--- config.mk ---
export PLATFORM = asap7
export DESIGN_NAME = keypad_entry_flat
export DESIGN_NICKNAME = d
export VERILOG_FILES = /design/src/rtl/keypad_entry_if.sv /design/src/rtl/keypad_entry.sv /design/src/flat_wrapper.sv
export SDC_FILE = /design/constraint.sdc
export NUM_CORES = 1
export LEC_CHECK = 0
export BUFFER_PORTS_ARGS = -buffer_cell BUFx2_ASAP7_75t_R
export CORE_ASPECT_RATIO = 0.5
export CORE_MARGIN = 1
export CORE_UTILIZATION = 30
export CORNER = BC
export DETAILED_ROUTE_END_ITERATION = 7
export GPL_TIMING_DRIVEN = 0
export SLEW_MARGIN = 30
export SYNTH_ARGS = -nofsm -noshare
export SYNTH_HDL_FRONTEND = slang
export SYNTH_SLANG_ARGS = --single-unit
--- constraint.sdc ---
# times in ps, capacitances in fF
create_clock -name clk -period 270 [get_ports clk]
set_input_delay 13.5 -clock clk [delete_from_list [all_inputs] [get_ports clk]]
set_output_delay 13.5 -clock clk [all_outputs]
set_load 2 [all_outputs]
--- src/rtl/keypad_entry_if.sv ---
// Keypad entry bus: keypad strobes and sensor in, password and status out.
// Optional KEYPAD_ECHO_EN adds the key_echo accept pulse.
interface keypad_entry_if;
    logic       sensor_entrance;
    logic       key_valid;
    logic [1:0] key_code;
    logic       pass_ack;
    logic [1:0] password_1;
    logic [1:0] password_2;
    logic       pass_ready;
    logic       entry_busy;
    logic       timeout_err;
    logic [2:0] state_dbg;
`ifdef KEYPAD_ECHO_EN
    logic       key_echo;
`endif

    // Handshake: pass_ready stays high until a one-cycle pass_ack is seen
    // while it is high; pass_ack at any other time has no effect.
    modport master (
`ifdef KEYPAD_ECHO_EN
        input  key_echo,
`endif
        output sensor_entrance, key_valid, key_code, pass_ack,
        input  password_1, password_2, pass_ready, entry_busy, timeout_err, state_dbg
    );

    modport slave (
`ifdef KEYPAD_ECHO_EN
        output key_echo,
`endif
        input  sensor_entrance, key_valid, key_code, pass_ack,
        output password_1, password_2, pass_ready, entry_busy, timeout_err, state_dbg
    );
endinterface

--- src/rtl/keypad_entry.sv ---
// Debounced two-digit keypad entry for the parking gate, with per-digit timeout.
// Optional KEYPAD_ECHO_EN adds key_echo, a pulse after each digit taken.
module keypad_entry #(
    parameter int DEBOUNCE_CYC = 4,
    parameter int TIMEOUT_CYC  = 200
) (
    input  logic           clk,
    input  logic           reset_n,
    keypad_entry_if.slave  bus
);
    localparam int CNT_MAX = (DEBOUNCE_CYC > TIMEOUT_CYC) ? DEBOUNCE_CYC : TIMEOUT_CYC;
    localparam int CW      = $clog2(CNT_MAX + 1);
    localparam logic [CW-1:0] DB_LAST = CW'(DEBOUNCE_CYC - 1);
    localparam logic [CW-1:0] TO_LAST = CW'(TIMEOUT_CYC - 1);

    typedef enum logic [2:0] {
        S_IDLE    = 3'd0,
        S_WAIT_D1 = 3'd1,
        S_WAIT_D2 = 3'd2,
        S_DONE    = 3'd3,
        S_TIMEOUT = 3'd4
    } state_t;

    state_t        state;
    logic          db;
    logic [CW-1:0] db_cnt;
    logic [CW-1:0] timer;
    logic [1:0]    pw1_q;
    logic [1:0]    pw2_q;
    logic          ready_q;
    logic          busy_q;
    logic          to_q;
    logic          accept;

    // db rises on this edge: last of DEBOUNCE_CYC consecutive high cycles
    assign accept = bus.key_valid && !db && (db_cnt == DB_LAST);

    always_ff @(posedge clk) begin
        if (!reset_n) begin
            db     <= 1'b0;
            db_cnt <= '0;
        end else if (bus.key_valid == db) begin
            db_cnt <= '0;
        end else if (db_cnt == DB_LAST) begin
            db     <= ~db;
            db_cnt <= '0;
        end else begin
            db_cnt <= db_cnt + 1'b1;
        end
    end

`ifdef KEYPAD_ECHO_EN
    logic echo_q;
    assign bus.key_echo = echo_q;
`endif

    always_ff @(posedge clk) begin
        if (!reset_n) begin
            state   <= S_IDLE;
            timer   <= '0;
            pw1_q   <= 2'b00;
            pw2_q   <= 2'b00;
            ready_q <= 1'b0;
            busy_q  <= 1'b0;
            to_q    <= 1'b0;
`ifdef KEYPAD_ECHO_EN
            echo_q  <= 1'b0;
`endif
        end else begin
`ifdef KEYPAD_ECHO_EN
            echo_q <= 1'b0;
`endif
            case (state)
                S_IDLE: begin
                    if (bus.sensor_entrance) begin
                        state  <= S_WAIT_D1;
                        pw1_q  <= 2'b00;
                        pw2_q  <= 2'b00;
                        timer  <= '0;
                        busy_q <= 1'b1;
                    end
                end
                S_WAIT_D1, S_WAIT_D2: begin
                    // Car leaving beats accept; accept beats timeout
                    if (!bus.sensor_entrance) begin
                        state  <= S_IDLE;
                        pw1_q  <= 2'b00;
                        pw2_q  <= 2'b00;
                        timer  <= '0;
                        busy_q <= 1'b0;
                    end else if (accept) begin
                        timer <= '0;
`ifdef KEYPAD_ECHO_EN
                        echo_q <= 1'b1;
`endif
                        if (state == S_WAIT_D1) begin
                            pw1_q <= bus.key_code;
                            state <= S_WAIT_D2;
                        end else begin
                            pw2_q   <= bus.key_code;
                            state   <= S_DONE;
                            busy_q  <= 1'b0;
                            ready_q <= 1'b1;
                        end
                    end else if (timer == TO_LAST) begin
                        state  <= S_TIMEOUT;
                        timer  <= '0;
                        pw1_q  <= 2'b00;
                        pw2_q  <= 2'b00;
                        busy_q <= 1'b0;
                        to_q   <= 1'b1;
                    end else begin
                        timer <= timer + 1'b1;
                    end
                end
                S_DONE: begin
                    if (!bus.sensor_entrance) begin
                        state   <= S_IDLE;
                        pw1_q   <= 2'b00;
                        pw2_q   <= 2'b00;
                        ready_q <= 1'b0;
                    end else if (bus.pass_ack) begin
                        state   <= S_IDLE;
                        ready_q <= 1'b0;
                    end
                end
                S_TIMEOUT: begin
                    if (!bus.sensor_entrance) begin
                        state <= S_IDLE;
                        to_q  <= 1'b0;
                    end
                end
                default: begin
                    state   <= S_IDLE;
                    timer   <= '0;
                    pw1_q   <= 2'b00;
                    pw2_q   <= 2'b00;
                    ready_q <= 1'b0;
                    busy_q  <= 1'b0;
                    to_q    <= 1'b0;
                end
            endcase
        end
    end

    assign bus.password_1  = pw1_q;
    assign bus.password_2  = pw2_q;
    assign bus.pass_ready  = ready_q;
    assign bus.entry_busy  = busy_q;
    assign bus.timeout_err = to_q;
    assign bus.state_dbg   = state;
endmodule
--- src/flat_wrapper.sv ---
// flat-port wrapper written by rule: the top's interface ports become plain ports
module keypad_entry_flat 
#(
    parameter int DEBOUNCE_CYC = 4,
    parameter int TIMEOUT_CYC  = 200
)
  (clk, reset_n, bus_sensor_entrance, bus_key_valid, bus_key_code, bus_pass_ack, bus_password_1, bus_password_2, bus_pass_ready, bus_entry_busy, bus_timeout_err, bus_state_dbg);
  keypad_entry_if bus_i ();
  input  logic clk;
  input  logic reset_n;
  input wire logic [$bits(bus_i.sensor_entrance)-1:0] bus_sensor_entrance;
  input wire logic [$bits(bus_i.key_valid)-1:0] bus_key_valid;
  input wire logic [$bits(bus_i.key_code)-1:0] bus_key_code;
  input wire logic [$bits(bus_i.pass_ack)-1:0] bus_pass_ack;
  output wire logic [$bits(bus_i.password_1)-1:0] bus_password_1;
  output wire logic [$bits(bus_i.password_2)-1:0] bus_password_2;
  output wire logic [$bits(bus_i.pass_ready)-1:0] bus_pass_ready;
  output wire logic [$bits(bus_i.entry_busy)-1:0] bus_entry_busy;
  output wire logic [$bits(bus_i.timeout_err)-1:0] bus_timeout_err;
  output wire logic [$bits(bus_i.state_dbg)-1:0] bus_state_dbg;
  assign bus_i.sensor_entrance = bus_sensor_entrance;
  assign bus_i.key_valid = bus_key_valid;
  assign bus_i.key_code = bus_key_code;
  assign bus_i.pass_ack = bus_pass_ack;
  assign bus_password_1 = bus_i.password_1;
  assign bus_password_2 = bus_i.password_2;
  assign bus_pass_ready = bus_i.pass_ready;
  assign bus_entry_busy = bus_i.entry_busy;
  assign bus_timeout_err = bus_i.timeout_err;
  assign bus_state_dbg = bus_i.state_dbg;
  keypad_entry #(.DEBOUNCE_CYC(DEBOUNCE_CYC), .TIMEOUT_CYC(TIMEOUT_CYC)) u_core (.clk(clk), .reset_n(reset_n), .bus(bus_i));
endmodule
==> impl_metrics.ini, run 1 <==
[outcome]
outcome = finished clean

[routing]
wl_m4_um = 13
wl_m2_um = 163
num_vias = 1527
routed.top_layer = M5
drt_wl_total_um = 374
wl_per_cell_um = 1.571
drc_errors = 0
wl_m3_um = 181
drtAntennaViolNets = 0
drt_pre_antenna_iters = 3
vias_per_cell = 6.416
drt_iter0_drc = 27

[yosys]
syn_nets = 177
synth_top_area_share_pct = 35.60
seq_area_frac_synth_pct = 35.60
yosys-top-cells-count = DFFHQNx1, AND2x2, INVx1
synthFlopType = DFFHQNx1
synth_warnings = 1
synth_area_leaders = DFFHQNx1, AND2x2, AND3x1, NAND2x1, AO21x1
synth_largest_area_cell = DFFHQNx1
syn_inst = 170
synthArstFlopShare_pct = 0
synth_cell_type_count = 32
syn_area_per_cell_um2 = 0.1301
netlist_area_um2 = 22.12
ys_seq_elements = 27
yosysMostFrequentCell = DFFHQNx1

[timing]
drv_slew = 0
skew_ps = 3.862
worst_pin_slew_ps = 43.41
period_share_pct = 76.23
slew_headroom_pct = 86.43
hold_viol_final = 0
max_freq_ghz = 4.858
tns_ps = 0
fin_crit_ps = 205.8
finalSetupViolations = 0
rsz0062_at_grt = no

[global_routing]
grt_overflow = 0
grt_first_pass_wirelength_um = 643
grt_max_degree = 17
grt.total_usage_pct = 4.186
grt_pass1_vias = 1526

[floorplanning]
rows = 22
die_h_um = 8.071
dieArea_um2 = 114.1
die_x_um = 14.14
ios = 17
initial_core_util_pct = 30.78
coreArea_um2 = 71.85

[cts]
cts_max_level = 1
cts_resized = 0
clk_latency_ps = 43
cts_tree = built
cts_setup_buffers = 0
cts_max_path_buffers = 2
cts_root_buf = BUFx4
cts_hold_buf = 5
cts_buffers = 3
clkSlewWorstSetupHoldPaths_ps = 25
clkSinkCount = 27

[critical_path]
path_delay_family = simple AND/OR/NAND/NOR gates
cp.arrival_ps = 249
crit_required_ps = 314
cp.buffers_inverters = 0
end_kind = register
crit_path_cell_trace = AND4x1 > AND5x2 > NOR3x2 > OA21x2 > OA211x2
critPathMaxFanout = 9
slowest_delay_ps = 49
critPathLaunchType = register
cp_slowest_cell = DFFHQNx1
critical_path_class = register to register

[finish]
drive_gt1_share_pct = 38.66
diodes = 0
utilization_pct = 35.63
area_growth_pct = 15.75
n_fill_cell = 340
fin_nets = 202

[run]
max-cap-violations = 0

[placed_design]
dp_hpwl_um = 285.1
place_congestion = 0.5154
io_buffers = 15

[power]
p_per_area_mw_per_mm2 = 19100
ir_drop_v = 0.005293
p_leak_nw = 16.08

[worst_hold_path]
hold_class = input port to register
path summary, 6_finish.rpt:
kind                                                           from                                   to  slack (ps)  cells after the start
worst max-delay path                    u_core.db_cnt[4]$_SDFF_PP0_         u_core.timer[3]$_SDFFE_PN0P_          64                      5
worst min-delay path                            bus_sensor_entrance  u_core.bus.timeout_err$_SDFFE_PN0P_           4                      4
worst max register to register          u_core.db_cnt[4]$_SDFF_PP0_         u_core.timer[3]$_SDFFE_PN0P_          64                      5
worst min register to register  u_core.bus.timeout_err$_SDFFE_PN0P_  u_core.bus.timeout_err$_SDFFE_PN0P_          37                      1
worst min-delay path, cell delays in order:
cell,delay [ps]
BUFx2,15
AND3x1,14
OAI21x1,9
AOI21x1,6
metal layers:
| layer | up-vias | track usage (%) |
|---|---|---|
| M7 | - | 0 |
| M6 | 0 | 0 |
| M5 | 0 | 1.405 |
| M4 | 17 | 0.9204 |
| M3 | 41 | 8.436 |
| M2 | 832 | 9.554 |
| M1 | 637 | - |
cells by family after synthesis:
logic type / synth area share [%]
AOI/OAI and AO/OA: 18.46
DFF: 35.60
buffers and inverters: 5.867
and+or+nand+nor: 35.73
xor gates and xnor gates: 4.351
flip-flops by register name (all words and copies together), names as in the netlist:
| name | flops |
|---|---|
| u_core.db_cnt | 8 |
| u_core.timer | 8 |
| u_core.bus.state_dbg | 3 |
| u_core.bus.password_1 | 2 |
| u_core.bus.password_2 | 2 |
| u_core.bus.entry_busy | 1 |
| u_core.bus.pass_ready | 1 |
| u_core.bus.timeout_err | 1 |
| u_core.db | 1 |
through the flow:
step	hold WS (ps)	instances	instance area [µm²]	power [mW]	setup slack (ps)
2_1_floorplan	27.01	170	22.12	0.3408	73.81
5_1_grt	3.942	238	25.60	0.5041	58.57
3_5_place_dp	36.86	229	24.49	0.3676	60.73
6_report	3.752	238	25.60	0.4889	64.17
3_3_place_gp	36.36	229	24.49	0.3669	61.50
4_1_cts	3.087	238	25.60	0.4921	66.70
cell usage in the layout (no fill, tap or decap), types with 2 or more instances in the layout:
cell | Yosys | routed
DFFHQNx1 | 27 | 27
BUFx2 | 4 | 24
AND2x2 | 18 | 18
INVx1 | 17 | 17
AND3x1 | 12 | 12
NAND2x1 | 11 | 11
NOR2x1 | 10 | 10
AO21x1 | 10 | 10
OR3x1 | 7 | 7
OA211x2 | 5 | 5
OA21x2 | 5 | 5
OAI21x1 | 5 | 5
XOR2x2 | 4 | 4
AND4x1 | 4 | 4
BUFx3 | 3 | 3
AOI21x1 | 3 | 3
BUFx4 | 0 | 3
AND5x2 | 2 | 2
NOR3x1 | 2 | 2
AND5x1 | 2 | 2
AO221x1 | 2 | 2
OR4x1 | 2 | 2
OR2x2 | 2 | 2
OA31x2 | 2 | 2
OR5x1 | 2 | 2
XNOR2x2 | 2 | 2
where the power goes:
group          leakage [nW]  internal (mW)  switching [mW]
combinational          11.0         0.0811           0.104
sequential             4.44          0.172         0.00564
clock                 0.685         0.0760          0.0503
area by class of cell:
cell class	count	area [µm²]	share of cell area, %
well taps	44	1.283	5.011
repair buffers	20	1.458	5.695
clock buffers	4	0.7436	2.904
inverters	17	0.7436	2.904
flip-flops and latches	27	7.873	30.75
plain buffers	7	0.5540	2.164
multi-input cells	119	12.95	50.57
Power figures use the tool's default switching activity.
==> inputs of run 2 (changes only) <==
- ABC_AREA: not set -> 1
- clock period: 270 -> 190 ps (I/O delays scaled with it)
==> run 2 against run 1 <==
Power rose by 6.3%. Critical path depth rose by 3. Worst setup slack worse by 61 ps. Critical endpoint is now u_core.bus.entry_busy$_SDFFE_PN0P_.
==> impl_metrics.ini, run 2 <==
[yosys]
yosys-top-cells-count = INVx1, DFFHQNx1, NAND2x1
synth_comb_area_leader = simple AND/OR/NAND/NOR gates
synth-adder-area-share_pct = 0
synth_xor_area_share_pct = 1.880
netlist_area_um2 = 25.59
synth_largest_area_cell = DFFHQNx1
yosysMostFrequentCell = INVx1
seq_area_frac_synth_pct = 30.77
syn_inst = 207
synth_top_area_share_pct = 30.77
yosys.area_share.simple_pct = 38.75
synth_warnings = 1
syn_area_per_cell_um2 = 0.1236
ys_seq_elements = 27
synth_area_leaders = DFFHQNx1, NAND3x1, OAI21x1, NAND2x1, AOI21x1
synth_cell_type_count = 28
synthFlopType = DFFHQNx1
synthArstFlopShare_pct = 0
syn_nets = 214
synth_compound_area_share_pct = 19.54

[critical_path]
path_delay_family = simple AND/OR/NAND/NOR gates
end_kind = register
cp.buffers_inverters = 1
slowest_delay_ps = 40
reg2reg_from = u_core.bus.state_dbg[1]$_SDFFE_PN0P_
critPathMaxFanout = 7
setup.worst_path.start = u_core.bus.state_dbg[1]$_SDFFE_PN0P_
critPathLaunchType = register
cp_num_cells = 8
crit_required_ps = 222
worst_path_most_repeated_cell = NAND2x2
crit_path_cell_trace = BUFx6f > AND2x4 > NAND2x2 > NAND2x2 > NOR2x2 > OAI21x1 > OR2x2 > AOI21x1
cp_slowest_cell = DFFHQNx1
rr_worst_depth = 8
critical_path_class = register to register
cp.arrival_ps = 218

[timing]
fin_crit_ps = 186.9
setup_slack_ps = 3.118
holdWs_ps = 0.8025
tns_ps = 0
drv_slew = 0
skew_ps = 2.740
rsz0062_at_grt = yes
finalSetupViolations = 0
period_share_pct = 98.36
slew_headroom_pct = 85.08
worst_pin_slew_ps = 47.75
max_freq_ghz = 5.351
hold_viol_final = 0

[routing]
drt_iter0_drc = 12
routed.top_layer = M5
vias_per_cell = 5.934
wl_per_cell_um = 1.465
drc_errors = 0
wl_m3_um = 212
drt_wl_total_um = 422
drtAntennaViolNets = 0
wl_m4_um = 16
wl_m2_um = 176
drt_pre_antenna_iters = 2
num_vias = 1709

[placed_design]
dp_hpwl_um = 336.4
place_congestion = 0.5284
io_buffers = 15
dp.cells = 268
pre_cts_ws_ps = -6.898

[finish]
n_fill_cell = 410
mostFrequentLayoutCell = INVx1
fin_cells = 288
drive_gt1_share_pct = 34.30
diodes = 0
multi_input_area_um2 = 15.66
most-common-layout-cells = INVx1, DFFHQNx1, BUFx2
area_growth_pct = 17.83
register_area_um2 = 7.873
fin_nets = 250

[worst_hold_path]
worstHoldStart = reset_n
hold_path_depth = 3
hold_class = input port to register

[floorplanning]
dieArea_um2 = 128.5
initial_core_util_pct = 31.66
ios = 17
die_h_um = 8.530
die_x_um = 15.06
rows = 23
coreArea_um2 = 80.82

[outcome]
outcome = finished clean

[cts]
cts_max_level = 1
clkSlewWorstSetupHoldPaths_ps = 23
cts_root_buf = BUFx4
clk_latency_ps = 43
cts_tree = built
clkSinkCount = 27
cts_buffers = 3
cts_max_path_buffers = 2

[global_routing]
grt.total_usage_pct = 4.271
grt_first_pass_wirelength_um = 705
grt_pass1_vias = 1624
grt_overflow = 0
grt_max_degree = 18

[power]
p_per_area_mw_per_mm2 = 17240
p_leak_nw = 19.79
ir_drop_v = 0.005553
power_uw = 519.8

[run]
max-cap-violations = 0
==> run 2: path summary, 6_finish.rpt <==
kind	to	slack [ps]
max	u_core.bus.entry_busy$_SDFFE_PN0P_	3
max reg2reg	u_core.bus.entry_busy$_SDFFE_PN0P_	3
min	u_core.timer[4]$_SDFFE_PN0P_	0.8
min reg2reg	u_core.bus.password_1[1]$_SDFFE_PN0P_	44
==> run 2: where the power goes <==
part	switching, mW	leakage, nW	internal [mW]
Clock	0.0762	0.326	0.0437
Combinational	0.101	15.0	0.0702
Sequential	0.00396	4.44	0.225
Total	0.181	19.8	0.339
==> run 2: cells by family (layout without fill, tap and decap cells) <==
group	Yosys count	after routing
XOR/XNOR	3	3
flip-flops	27	27
AND/OR/NAND/NOR	90	90
AO/OA/AOI/OAI	45	45
buffers and inverters	42	77
==> run 2: layer usage <==
metal / GRT usage [%] / vias up
M5: 1.319 / 0
M3: 8.811 / 46
M6: 0 / 0
M4: 1.069 / 16
M2: 9.493 / 916
M7: 0 / -
M1: - / 731
==> run 2: per-stage QoR <==
| stage | area [µm²] | util [%] |
|---|---|---|
| detailed placement | 28.02 | 34.67 |
| CTS | 29.10 | 36.01 |
| global placement | 28.02 | 34.67 |
| global route | 30.15 | 37.31 |
| floorplan | 25.59 | - |
| finish | 30.15 | 37.31 |
==> run 2: worst min-delay path: stages <==
cell	delay, ps
BUFx2	10
BUFx2	19
AND4x2	16
==> run 2: cell type report <==
class	instances	share of cell area [%]
sequential	27	26.11
inverter	38	5.996
clock buffer	3	1.015
tap	46	4.449
clock inverter	1	0.3868
buffer	4	1.692
timing repair buffer	31	8.414
multi-input combinational	138	51.93
==> run 2: repair_timing <==
action / CTS / global route
endpoints found under the hold margin: 11 / 0
pin swaps: 3 / 7
setup buffers: 2 / 9
endpoints found under the setup margin: 5 / 13
hold buffers: 5 / 0
resized for setup: 0 / 4
==> inputs of run 3 (changes only) <==
==> constraint.sdc (replaced) <==
# times in ps, capacitances in fF
create_clock -name clk -period 190 [get_ports clk]
set_input_delay 47.5 -clock clk [delete_from_list [all_inputs] [get_ports clk]]
set_output_delay 47.5 -clock clk [all_outputs]
set_load 2 [all_outputs]
==> run 3 against run 2 <==
Combinational power about the same. Count of clock-buffer cells in the layout is the same. Power fell by 0.32%. Sequential power about the same. Die area did not move. Clock power about the same. Sequential cell count unchanged. Sequential share of layout area is 0.35 points higher. Register-to-register slack improved by 3 ps.
==> impl_metrics.ini, run 3 (synthesized netlist as in run 2, its figures left out) <==
[finish]
fin_nets = 245
drive_gt1_share_pct = 32.49
area_growth_pct = 16.30
utilization_pct = 36.82
most-common-layout-cells = INVx1, DFFHQNx1, NAND2x1
n_fill_cell = 406
final_area_um2 = 29.76
diodes = 0
fin_cells = 283
mostFrequentLayoutCell = INVx1

[placed_design]
placed_area_um2 = 28.02
dp.cells = 268
dp_hpwl_um = 336.4
io_buffers = 15
place_congestion = 0.5284

[floorplanning]
ios = 17
rows = 23
die_x_um = 15.06
initial_core_util_pct = 31.66
die_h_um = 8.530
coreArea_um2 = 80.82
dieArea_um2 = 128.5

[critical_path]
crit_required_ps = 222
cp_slowest_cell = DFFHQNx1
end_kind = register
rr_worst_depth = 8
path_delay_family = simple AND/OR/NAND/NOR gates
r2r_slack_ps = 6
slowest_delay_ps = 40
cp.buffers_inverters = 1
critical_path_class = register to register
reg2reg_from = u_core.bus.state_dbg[1]$_SDFFE_PN0P_
worst_path_most_repeated_cell = NAND2x2
crit_path_cell_trace = BUFx6f > AND2x4 > NAND2x2 > NAND2x2 > NOR2x2 > OAI21x1 > OR2x2 > AOI21x1
critPathMaxFanout = 7
critPathLaunchType = register
cp.arrival_ps = 216
timing.rr.end = u_core.bus.entry_busy$_SDFFE_PN0P_

[power]
combinationalPowerShare_pct = 32.7
seqPwrFrac_pct = 44.2
power.internal_uw = 338.5
p_leak_nw = 19.57
power_uw = 518.1
power_switching_uw = 179.6
p_per_area_mw_per_mm2 = 17410
ir_drop_v = 0.005456
switching_share_pct = 34.66
pwr-share-clk_pct = 23.1

[global_routing]
grt_overflow = 0
grt_first_pass_wirelength_um = 700
grt_pass1_vias = 1595
grt_max_degree = 18
grt.total_usage_pct = 4.260

[timing]
finalSetupViolations = 0
holdWs_ps = 25.27
max_freq_ghz = 5.429
period_share_pct = 96.94
worst_pin_slew_ps = 47.41
slew_headroom_pct = 85.18
drv_slew = 0
fin_crit_ps = 184.2
rsz0062_at_grt = no
hold_viol_final = 0
skew_ps = 2.835

[cts]
cts_max_path_buffers = 2
clkSlewWorstSetupHoldPaths_ps = 23
cts_buffers = 3
cts_max_level = 1
clkSinkCount = 27
cts_root_buf = BUFx4
clk_latency_ps = 43
cts_tree = built

[routing]
wl_m2_um = 172
drt_pre_antenna_iters = 2
vias_per_cell = 5.936
wl_m3_um = 207
drtAntennaViolNets = 0
drt_iter0_drc = 14
drt_wl_total_um = 414
drc_errors = 0
wl_m4_um = 17
num_vias = 1680
wl_per_cell_um = 1.463

[outcome]
outcome = finished clean

[worst_hold_path]
hold_path_depth = 2
hold_class = input port to register
worstHoldEndpoint = u_core.timer[2]$_SDFFE_PN0P_
worstHoldStart = reset_n

[run]
max-cap-violations = 0
-- run 3: cell count changes in the layout (fill, tap and decap cells not counted) --
cell	delta
AND3x2	-1
AND3x4	+1
BUFx2	-5
NAND3x1	+1
NAND3x2	-1
-- run 3: repair_timing --
| item | CTS | global route |
|---|---|---|
| gates cloned | 0 | 0 |
| hold buffers | 0 | 0 |
| pin swaps | 3 | 4 |
| setup endpoints to repair | 5 | 13 |
| setup buffers | 2 | 9 |
| resized for setup | 0 | 4 |
-- run 3: worst max-delay path by stage --
stage	slack, ps	start	end	cells after the start
4_1_cts	1	u_core.bus.state_dbg[0]$_SDFFE_PN0P_	u_core.bus.password_2[0]$_SDFFE_PN0P_	8
5_1_grt	0.2	u_core.bus.state_dbg[1]$_SDFFE_PN0P_	u_core.bus.entry_busy$_SDFFE_PN0P_	8
2_1_floorplan	8	u_core.db_cnt[0]$_SDFF_PP0_	u_core.bus.state_dbg[2]$_SDFFE_PN0P_	9
3_3_place_gp	-15	bus_sensor_entrance	u_core.timer[6]$_SDFFE_PN0P_	8
3_5_place_dp	-17	bus_sensor_entrance	u_core.timer[6]$_SDFFE_PN0P_	8
6_report	6	u_core.bus.state_dbg[1]$_SDFFE_PN0P_	u_core.bus.entry_busy$_SDFFE_PN0P_	8
-- run 3: worst reg2reg max path, delay by kind of cell (launching register included) --
family | cells | stage delay [ps]
AOI/OAI and AO/OA | 2 | 31
and+or+nand+nor | 5 | 86
buffers and inverters | 1 | 17
DFF | 1 | 40
-- run 3: layer usage --
metal  share of wire [%]  up-vias  global-route usage [%]
M2                    42      895                   9.410
M6                     0        0                       0
M1                     -      722                       -
M5                   4.1        0                   1.250
M4                   4.1       16                   1.130
M7                     0        -                       0
M3                    50       47                   8.836
-- run 3: stage by stage --
| step | setup slack [ps] | setup TNS, ps |
|---|---|---|
| after global placement | -15.36 | -101.8 |
| final | 5.807 | 0 |
| after floorplan | 7.793 | 0 |
| after detailed placement | -17.22 | -119.1 |
| after CTS | 1.479 | 0 |
| after global routing | 0.1761 | 0 |
-- run 3: cell type report --
class | count | area (µm²) | area share, %
Buffer | 4 | 0.5103 | 1.715
Clock buffer | 3 | 0.3062 | 1.029
Clock inverter | 1 | 0.1166 | 0.3920
Inverter | 38 | 1.808 | 6.075
Multi-Input combinational cell | 138 | 15.63 | 52.52
Sequential cell | 27 | 7.873 | 26.46
Tap cell | 46 | 1.341 | 4.508
Timing Repair Buffer | 26 | 2.172 | 7.300
-- run 3: power by group through the flow --
stage / logic, mW / registers [mW] / clock network [mW]
final: 0.169 / 0.229 / 0.120
after floorplan: 0.126 / 0.237 / 0
after CTS: 0.153 / 0.229 / 0.123
after global placement: 0.146 / 0.238 / 0
after detailed placement: 0.146 / 0.238 / 0
after global routing: 0.177 / 0.229 / 0.128
